### config.mk
export PLATFORM = ihp-sg13g2
export DESIGN_NAME = sign_mag_divider
export DESIGN_NICKNAME = d
export VERILOG_FILES = /design/src/rtl/sign_mag_divider.sv
export SDC_FILE = /design/constraint.sdc
export NUM_CORES = 1
export LEC_CHECK = 0
export ABC_AREA = 1
export BUFFER_PORTS_ARGS = -buffer_cell sg13g2_buf_2
export CORE_ASPECT_RATIO = 1.75
export CORE_MARGIN = 35
export CORE_UTILIZATION = 35
export DETAILED_ROUTE_END_ITERATION = 10
export GPL_TIMING_DRIVEN = 1
export PLACE_DENSITY = 0.59
export SETUP_SLACK_MARGIN = 0.4
export SYNTH_ARGS = -nofsm -noshare
export SYNTH_HDL_FRONTEND = slang
export SYNTH_SLANG_ARGS = --single-unit
### constraint.sdc
create_clock -name clk -period 2.1 [get_ports clk]
set_input_delay 0.105 -clock clk [delete_from_list [all_inputs] [get_ports clk]]
set_output_delay 0.105 -clock clk [all_outputs]
set_load 0.1 [all_outputs]
### src/rtl/sign_mag_divider.sv
// Sequential restoring divider for sign-magnitude operands.
// A DIVIDEND_W-bit dividend is divided by a DIVISOR_W-bit divisor, one quotient
// bit per clock, MSB first. Results are held until the next accepted start.
module sign_mag_divider #(
    parameter int DIVIDEND_W = 5,
    parameter int DIVISOR_W  = 3
) (
    input  logic                  clk,
    input  logic                  rst,
    input  logic                  start,
    input  logic [DIVIDEND_W-1:0] A,
    input  logic [DIVISOR_W-1:0]  B,
    output logic [DIVIDEND_W-1:0] Quotient,
    output logic [DIVISOR_W-1:0]  Remainder,
    output logic                  ZF,
    output logic                  SF,
    output logic                  DZ,
    output logic                  busy,
    output logic                  done
);

    localparam int QM_W  = DIVIDEND_W - 1;
    localparam int RM_W  = DIVISOR_W - 1;
    localparam int CNT_W = $clog2(DIVIDEND_W);

    typedef enum logic [1:0] {IDLE, CALC, DONE} state_t;

    state_t            state;
    state_t            state_next;
    logic              accept;

    logic [QM_W-1:0]   a_work;
    logic              a_sign;
    logic [RM_W-1:0]   b_mag;
    logic              b_sign;
    logic [QM_W-1:0]   q_mag;
    logic [CNT_W-1:0]  count;

    // The partial remainder stays below |B| between steps, so only its
    // shifted candidate needs the full divisor width (up to 2*|B|-1).
    logic [RM_W-1:0]      rem;
    logic [DIVISOR_W-1:0] shifted;
    logic                 fits;
    logic [RM_W-1:0]      diff;

    // Pack a sign and magnitude, suppressing negative zero.
    function automatic logic [DIVIDEND_W-1:0] pack_q(input logic s, input logic [QM_W-1:0] m);
        return {s && (m != '0), m};
    endfunction

    function automatic logic [DIVISOR_W-1:0] pack_r(input logic s, input logic [RM_W-1:0] m);
        return {s && (m != '0), m};
    endfunction

    assign accept  = start && ((state == IDLE) || (state == DONE));
    assign shifted = {rem, a_work[QM_W-1]};
    assign fits    = shifted >= {1'b0, b_mag};
    assign diff    = RM_W'(shifted - {1'b0, b_mag});

    // State register
    always_ff @(posedge clk) begin
        if (rst) state <= IDLE;
        else     state <= state_next;
    end

    // Next-state logic
    always_comb begin
        state_next = state;
        case (state)
            IDLE:    if (start) state_next = CALC;
            CALC:    if ((b_mag == '0) || (count == '0)) state_next = DONE;
            DONE:    state_next = start ? CALC : IDLE;
            default: state_next = IDLE;
        endcase
    end

    // Handshake outputs decoded from the state
    always_comb begin
        busy = (state == CALC);
        done = (state == DONE);
    end

    // Operand latch, iteration datapath and result registers
    always_ff @(posedge clk) begin
        if (rst) begin
            Quotient  <= '0;
            Remainder <= '0;
            ZF        <= 1'b0;
            SF        <= 1'b0;
            DZ        <= 1'b0;
            count     <= '0;
        end else if (accept) begin
            a_work <= A[QM_W-1:0];
            a_sign <= A[DIVIDEND_W-1];
            b_mag  <= B[RM_W-1:0];
            b_sign <= B[DIVISOR_W-1];
            rem    <= '0;
            q_mag  <= '0;
            count  <= CNT_W'(QM_W);
            ZF     <= 1'b0;
            SF     <= 1'b0;
            DZ     <= 1'b0;
        end else if (state == CALC) begin
            if (b_mag == '0) begin
                Quotient  <= '0;
                Remainder <= '0;
                ZF        <= 1'b1;
                SF        <= 1'b0;
                DZ        <= 1'b1;
                count     <= '0;
            end else if (count != '0) begin
                rem    <= fits ? diff : shifted[RM_W-1:0];
                q_mag  <= {q_mag[QM_W-2:0], fits};
                a_work <= a_work << 1;
                count  <= count - CNT_W'(1);
            end else begin
                Quotient  <= pack_q(a_sign ^ b_sign, q_mag);
                Remainder <= pack_r(a_sign, rem);
                ZF        <= (q_mag == '0);
                SF        <= (a_sign ^ b_sign) && (q_mag != '0);
            end
        end
    end

endmodule

==> results of run 1 <==
[worst paths after layout]
check        startpoint         to  slack, ps  cells past startpoint
max reg2reg    state[0]  a_work[3]        960                      9
min reg2reg   a_work[0]  a_work[0]        290                      2
max            state[0]  a_work[3]        960                      9
min                B[1]   b_mag[1]         50                      3
[critical path, cell delays in order (launching register included)]
cell	delay (ps)
dfrbpq_1	210
inv_4	40
nor2_2	130
inv_2	60
nor2_2	60
nand2_2	70
nor2_2	110
nor2_2	90
buf_1	150
o21ai_1	110
[layout make-up]
class / instances / share of cell area (%)
clock buffer: 9 / 4.25
clock inverter: 2 / 0.354
inverter: 19 / 3.60
multi-input combinational: 100 / 29.5
sequential: 30 / 47.8
tie: 30 / 7.08
timing repair buffer: 26 / 7.49
[layer usage]
metal / vias to the layer above / wire length [µm] / GRT usage (%) / share of wire, %
Metal1: 615 / - / - / -
Metal2: 408 / 2710 / 7.56 / 60
Metal3: 6 / 1790 / 4.09 / 39
Metal4: 0 / 38 / 0 / 0.84
Metal5: - / 0 / 0 / 0
[metrics by stage]
stage          power [mW]  setup WS [ps]  util [%]  hold WS [ps]
3_5_place_dp         1.00            956      41.9           275
5_1_grt              1.34            841      44.0          28.8
4_1_cts              1.30            938      44.0          38.7
3_3_place_gp         1.00            981      41.9           271
6_report             1.28            956      44.0          48.3
2_1_floorplan       0.967            837         -           204
[placed cells by master, fill, tap and decap left out, types with 5 or more instances in the layout]
master / n
a21oi_1: 7
a22oi_1: 6
buf_2: 23
buf_4: 9
dfrbpq_1: 30
inv_1: 19
nand2_1: 29
nand2b_1: 5
nor2_1: 12
nor2_2: 7
o21ai_1: 15
tiehi: 30
[power by group]
part	internal (mW)	total [mW]	switching (mW)
Combinational	0.0494	0.141	0.0918
Sequential	0.831	0.851	0.0201
Clock	0.159	0.290	0.131
[sequential cells by signal, indices dropped and copies added (netlist names), 2 cells and up]
signal	flops
count	3
b_mag	2
a_work	4
rem	2
Quotient	5
state	2
q_mag	4
Remainder	3
[logic make-up after synthesis]
family / after synthesis / synth area share [%]
compound gates: 29 / 11.0
other cells: 1 / 0.287
flops: 30 / 58.0
simple gates: 66 / 21.6
xor+xnor: 2 / 1.15
mux: 3 / 2.15
buf+inv: 22 / 5.87
==> flow_summary_export.csv, run 1 <==
group,metric,value,unit
outcome,status,"complete, no violations",
drt,antenna_left,0,
setup_path,crit_path_max_fanout,7,
setup_path,crit_arrival,1230,ps
drt,first_iter_violations,20,
yosys,ys_ff_latch,30,
grt,grt-ovfl-total,0,
timing,drv_fanout,0,
yosys,netlist.area_leader.share,58.0,%
timing,fin_tns_setup,0,ps
grt,grt_pass1_vias,1084,
yosys,yosysSeqAreaShare,58.0,%
timing,finalHoldViolations,0,
cells_and_area,syn_to_final_growth,21.5,%
setup_path,worst_setup_path_start_kind,"flip-flop",
die,ios,24,
min_path,hold_path_class,"in2reg",
yosys,yosys.cell_count.top_type,"dfrbpq_1",
yosys,yosys-top-cells-count,"dfrbpq_1, nand2_1, inv_1",
die,die_w,134,µm
grt,antenna_found_initial,0,
die,taps,0,
timing,fin_crit,1140,ps
placed_design,port_buffers,23,
yosys,yosys_warnings,1,
cells_and_area,layout.nets,227,
yosys,syn-cell-area,2530,µm²
drt,wirelength,4530,µm
cells_and_area,design_area,3080,µm²
die,die_h,183,µm
timing,setup_violations,0,
drt,drt-pass1-iter-count,4,
pwr,leakage,255,nW
clock_network,h-tree-depth,3,
clock_network,clk_pin_slew_worst_paths,40,ps
pwr,powerDensity,417,nW/µm²
setup_path,worstPathRequired,2190,ps
placed_design,place_area,2940,µm²
yosys,synthDistinctLibCells,25,
timing,clock_skew,1.74,ps
yosys,avgSynthCellArea,16.6,µm²
placed_design,gp_congestion,0.483,
timing,slew_headroom,91.2,%
yosys,synth_top_area_cell,"dfrbpq_1",
cells_and_area,finalNonFillerCells,216,
placed_design,dp_hpwl,3660,µm
drt,drc,0,
clock_network,clk_latency,220,ps
job,drv_cap,0,
pwr,ir_drop,0.00264,V
cells_and_area,multi_input_area,907,µm²
timing,grt_setup_unrepaired,"false",
cells_and_area,fillers,440,
cells_and_area,diodes,0,
setup_path,cp-end-kind,"flip-flop",
timing,period_share,54.5,%
clock_network,cts_setup_buffers,0,
die,die_area,24500,µm²
cells_and_area,layout-drive-gt1-share,19.9,%
clock_network,cts_root_buf,"buf_4",
clock_network,clock-sinks,30,
grt,grt_usage,2.83,%
drt,post_drt_wl_per_cell,21.0,µm
drt,num_vias,1029,
cells_and_area,seqCellArea,1470,µm²
die,core-area,7000,µm²
die,rows,29,
clock_network,cts_tree,"built",
clock_network,cts_hold_buf,0,
placed_design,placedCellCount,205,
grt,grt_max_degree,9,
setup_path,crit_type,"reg2reg",
yosys,ys.flop_type,"dfrbpq_1",
clock_network,cts_buffers,9,
clock_network,clockBufferDepth,2,
timing,max_slew.worst_pin.slew,221,ps
grt,grt_first_pass_wirelength,7060,µm
drt,avgViaCountPerCell,4.76,
timing,fmax,874,MHz
yosys,synthesis.instances,153,
clock_network,cts_resized,0,
die,start_util,36.2,%
timing,slew_violations,0,
yosys,yosys-top-cells-area,"dfrbpq_1, nand2_1, o21ai_1",
Power figures use the tool's default switching activity.
==> run 2, diff against run 1 <==
Clock period 2.1 ns to 1.2 ns, I/O delays scaled along.
==> run 2 against run 1 <==
  * Non-clock buffer count up 25
  * Design area grew 15%
  * Clock power up 98%
  * Flip-flop and latch count did not move
  * Total power up 87%
  * Clock skew up 3.8 ps
  * Maximum frequency up 22%
  * Critical path depth unchanged
  * Routed wire length up 8.7%
  * Die area stayed put
  * Register-to-register slack worse by 690 ps
  * Largest power group unchanged
==> flow_summary_export.csv, run 2 (synthesis gave the netlist of run 1 again) <==
group,metric,value,unit
outcome,status,"complete, no violations",
drt,avgViaCountPerCell,4.77,
die,core-area,7000,µm²
setup_path,critPathCapture,"q_mag[3]",
timing,setup_violations,0,
die,rows,29,
timing,slew_violations,0,
clock_network,clk_pin_slew_worst_paths,40,ps
clock_network,cts_buffers,9,
pwr,p_switching,0.468,mW
pwr,powerDensity,679,nW/µm²
die,die_w,134,µm
timing,worst_slack,262,ps
pwr,power.share.combinational,13.6,%
setup_path,crit_type,"reg2reg",
placed_design,place_area,2970,µm²
timing,slew_headroom,91.1,%
timing,fmax,1070,MHz
drt,post_drt_wl_per_cell,20.0,µm
placed_design,gp_congestion,0.499,
drt,wirelength,4930,µm
setup_path,crit_path_max_fanout,4,
grt,grt_pass1_vias,1195,
cells_and_area,seqCellArea,1480,µm²
cells_and_area,layout_commonest_cell,"tiehi",
die,die_h,183,µm
die,taps,0,
clock_network,cts_root_buf,"buf_4",
clock_network,cts_tree,"built",
grt,antenna_found_initial,0,
cells_and_area,multi_input_area,996,µm²
grt,grt_max_degree,9,
timing,clock_skew,5.52,ps
setup_path,r2r-end,"q_mag[3]",
clock_network,clk_latency,220,ps
setup_path,r2r-start,"state[0]",
timing,fin_tns_setup,0,ps
placed_design,dp_hpwl,3630,µm
setup_path,startpoint,"state[0]",
grt,grt_usage,2.89,%
die,ios,24,
clock_network,clockBufferDepth,2,
setup_path,worst_setup_path_start_kind,"flip-flop",
cells_and_area,regMostFlops,"Quotient",
die,start_util,36.2,%
cells_and_area,largest_register_ffs,5,
placed_design,dp_slack,133,ps
clock_network,clock-sinks,30,
drt,first_iter_violations,48,
timing,holdWs,15.2,ps
cells_and_area,diodes,0,
cells_and_area,layout.nets,252,
cells_and_area,syn_to_final_growth,39.1,%
cells_and_area,layout-drive-gt1-share,32.9,%
cells_and_area,design_area,3520,µm²
placed_design,port_buffers,23,
timing,period_share,78.2,%
job,drv_cap,0,
drt,antenna_left,0,
pwr,power.share.clock,23.9,%
setup_path,reg2reg_slack,260,ps
pwr,finalPower,2.39,mW
setup_path,reg2reg_depth,9,
setup_path,crit_arrival,1030,ps
setup_path,worstPathRequired,1290,ps
drt,drc,0,
pwr,pwr-share-seq,62.4,%
timing,grt_setup_unrepaired,"true",
timing,finalHoldViolations,0,
drt,drt-pass1-iter-count,4,
cells_and_area,fillers,444,
cells_and_area,top_regs,"Quotient (5), a_work (4), q_mag (4)",
setup_path,cp-end-kind,"flip-flop",
pwr,switching_share,19.5,%
grt,grt_first_pass_wirelength,7330,µm
pwr,ir_drop,0.00734,V
grt,grt-ovfl-total,0,
pwr,intPower,1.93,mW
pwr,leakage,227,nW
min_path,hold_path_class,"in2reg",
timing,fin_crit,938,ps
clock_network,h-tree-depth,3,
cells_and_area,mostFrequentLayoutCells,"tiehi, dfrbpq_1, buf_2, buf_1",
die,die_area,24500,µm²
drt,num_vias,1174,
timing,max_slew.worst_pin.slew,224,ps
timing,drv_fanout,0,
==> run 2: cell count changes in the layout (fill, tap and decap cells not counted), sizes merged <==
cell,previous run,this run
buf,35,64
dlygate4sd3,0,1
==> run 2: cell type report <==
cell class | count | area share [%]
repair buffers | 51 | 15.3
flip-flops and latches | 30 | 42.0
clock buffers | 14 | 4.74
multi-input cells | 100 | 28.3
clock inverters | 2 | 0.309
tie cells | 30 | 6.18
inverters | 19 | 3.24
==> run 2: repair_timing <==
item | 4_1_cts | 5_1_grt
hold buffers | 1 | 0
gates resized for setup | 23 | 18
endpoints found under the setup margin | 31 | 30
setup buffers | 17 | 5
hold endpoints to repair | 1 | 0
pin swaps | 11 | 17
==> run 2: critical path, cell delays in order, from the launching register on <==
cell and delay (ps):
dfrbpq_2 200, inv_4 30, nor2_2 80, inv_2 50, nor2_2 50, nand2_2 60, nor2_2 100, buf_1 110
inv_2 40, o21ai_1 100
==> run 2: power by group through the flow <==
stage	Clock (mW)	Sequential, mW	Combinational, mW
after floorplan	0	1.51	0.187
after global placement	0	1.51	0.251
after detailed placement	0	1.51	0.251
after CTS	0.590	1.49	0.298
after global routing	0.638	1.50	0.358
final	0.573	1.49	0.326
==> run 2: how the worst min path moves through the flow <==
stage | from | to | slack, ps | depth (start not counted)
after floorplan | B[1] | b_mag[1] | 160 | 2
final | A[0] | a_work[0] | 20 | 3
after detailed placement | B[1] | b_mag[1] | 230 | 3
after CTS | A[0] | a_work[0] | 10 | 3
after global routing | A[0] | a_work[0] | 6 | 3
after global placement | B[1] | b_mag[1] | 230 | 3
==> run 2: layer usage <==
metal,track usage [%],wire (µm)
Metal2,7.55,2970
Metal3,4.32,1940
Metal4,0,10
Metal5,0,0
==> run 2: per-stage QoR <==
stage               std cells  utilization [%]
CTS                       241             48.4
finish                    246             50.3
global route              246             50.3
global placement          207             42.4
detailed placement        207             42.4
floorplan                 182                -
==> run 3, diff against run 2 <==
Settings changed: PLACE_DENSITY 0.59 to 0.61.
Clock period 1.2 ns to 0.8 ns, I/O delays scaled along.
==> run 3 against run 2 <==
  * The flow now finishes with violations (negative hold slack, negative setup slack)
  * Count of clock-buffer cells in the layout stayed put
  * Maximum frequency is 5.1% lower
  * Total power is 55% higher
  * Register-to-register slack worse by 450 ps
  * Critical endpoint unchanged
==> flow_summary_export.csv, run 3 (synthesis gave the netlist of run 1 again) <==
group,metric,value,unit
pwr,switching_share,19.9,%
timing,slew_violations,0,
cells_and_area,layout_commonest_cell,"buf_1",
min_path,min_path_cells,3,
timing,fmax,1010,MHz
die,rows,29,
pwr,intPower,2.98,mW
drt,first_iter_violations,48,
timing,fin_crit,988,ps
clock_network,clock-sinks,30,
setup_path,cp-end-kind,"flip-flop",
timing,clock_skew,5.60,ps
pwr,pwr-share-seq,60.1,%
drt,antenna_left,0,
clock_network,cts_buffers,9,
drt,post_drt_wl_per_cell,18.8,µm
outcome,violations,"negative hold slack, negative setup slack",
die,start_util,36.2,%
setup_path,crit_type,"reg2reg",
pwr,ir_drop,0.00969,V
grt,grt_usage,3.04,%
placed_design,gp_congestion,0.481,
cells_and_area,top_regs,"Quotient (5), a_work (4), q_mag (4)",
drt,drc,0,
clock_network,clk_pin_slew_worst_paths,40,ps
clock_network,cts_root_buf,"buf_4",
drt,wirelength,5100,µm
die,die_h,183,µm
grt,grt-ovfl-total,0,
placed_design,dp_hpwl,3880,µm
setup_path,crit_arrival,1070,ps
clock_network,h-tree-depth,3,
cells_and_area,layout-drive-gt1-share,35.1,%
drt,dr_wl_metal3,1850,µm
timing,holdWs,-15.5,ps
die,die_w,134,µm
grt,grt_max_degree,9,
die,taps,0,
pwr,powerDensity,895,nW/µm²
timing,setup_violations,30,
pwr,p_switching,0.739,mW
timing,drv_fanout,0,
cells_and_area,layout.nets,277,
timing,slew_headroom,94.4,%
drt,metal2_length,3220,µm
cells_and_area,diodes,0,
setup_path,reg2reg_depth,9,
drt,avgViaCountPerCell,4.40,
die,die_area,24500,µm²
clock_network,clk_latency,220,ps
cells_and_area,regMostFlops,"Quotient",
grt,grt_first_pass_wirelength,7830,µm
drt,wl_metal4,30,µm
cells_and_area,syn_to_final_growth,64.0,%
placed_design,port_buffers,23,
die,ios,24,
outcome,status,"complete, but fails checks",
placed_design,dp_slack,-193,ps
timing,finalHoldViolations,4,
clock_network,clockBufferDepth,2,
setup_path,worstPathRequired,890,ps
min_path,hold_path_class,"in2reg",
pwr,power.share.combinational,16.4,%
timing,worst_slack,-188,ps
job,drv_cap,0,
grt,grt_pass1_vias,1242,
timing,grt_setup_unrepaired,"true",
die,core-area,7000,µm²
drt,drt-pass1-iter-count,4,
clock_network,cts_tree,"built",
setup_path,worst_setup_path_start_kind,"flip-flop",
setup_path,crit_path_max_fanout,3,
pwr,power.share.clock,23.4,%
grt,antenna_found_initial,0,
cells_and_area,largest_register_ffs,5,
cells_and_area,mostFrequentLayoutCells,"buf_1, tiehi, buf_2, inv_1",
pwr,leakage,212,nW
timing,max_slew.worst_pin.slew,140,ps
timing,period_share,123,%
drt,num_vias,1193,
## run 3: cell count changes in the layout (fill, tap and decap cells not counted), moves of 6 or more
| cell | before | now |
|---|---|---|
| buf_1 | 23 | 43 |
| buf_16 | 0 | 12 |
| buf_2 | 25 | 19 |
| dfrbpq_1 | 25 | 16 |
| dfrbpq_2 | 5 | 14 |
## run 3: final timing paths
kind / start / endpoint / slack (ps)
worst max-delay path: count[0] / q_mag[3] / -190
worst min register to register: a_work[0] / a_work[0] / 290
worst min-delay path: B[1] / b_mag[1] / -20
worst max register to register: count[0] / q_mag[3] / -190
## run 3: area by class of cell
| type | count | area (µm²) |
|---|---|---|
| tie | 30 | 218 |
| fill | 384 | 2840 |
| timing repair buffer | 76 | 1160 |
| clock inverter | 2 | 10.9 |
| clock buffer | 14 | 167 |
| sequential | 30 | 1500 |
| multi-input combinational | 100 | 994 |
| inverter | 19 | 112 |
## run 3: power by group through the flow
stage	clock network, mW	registers [mW]	logic, mW
after floorplan	0	2.27	0.281
after global placement	0	2.25	0.492
after detailed placement	0	2.25	0.494
after CTS	0.895	2.23	0.572
after global routing	0.970	2.24	0.668
final	0.871	2.23	0.611
## run 3: metrics by stage
stage | cell area, µm² | total power, mW | cells | utilization, % | TNS, ps
2_1_floorplan | 2800 | 2.56 | 182 | - | -9340
3_3_place_gp | 3270 | 2.74 | 239 | 46.7 | -2910
3_5_place_dp | 3270 | 2.74 | 239 | 46.7 | -3290
4_1_cts | 4030 | 3.70 | 266 | 57.6 | -3090
5_1_grt | 4150 | 3.88 | 271 | 59.4 | -5130
6_report | 4150 | 3.72 | 271 | 59.4 | -3300
## run 3: repair_timing
item / 4_1_cts / 5_1_grt
endpoints found under the hold margin: 6 / 7
setup endpoints to repair: 43 / 43
setup buffers: 11 / 5
pin swaps: 9 / 5
gates resized for setup: 52 / 14
## run 3: worst max-delay path: stages, from the launching register on
cell and delay, ps:
dfrbpq_2 190, nor2_2 70, nand2b_1 90, buf_2 100, nand2_2 50, nor2_2 40
nor2_2 80, buf_2 110, nand2_1 60, o21ai_1 60
## run 3: layer usage
layer	track usage, %	share of wire [%]	up-vias
Metal5	0	0	-
Metal4	0	0.59	0
Metal3	4.16	36	5
Metal2	8.44	63	472
Metal1	-	-	716
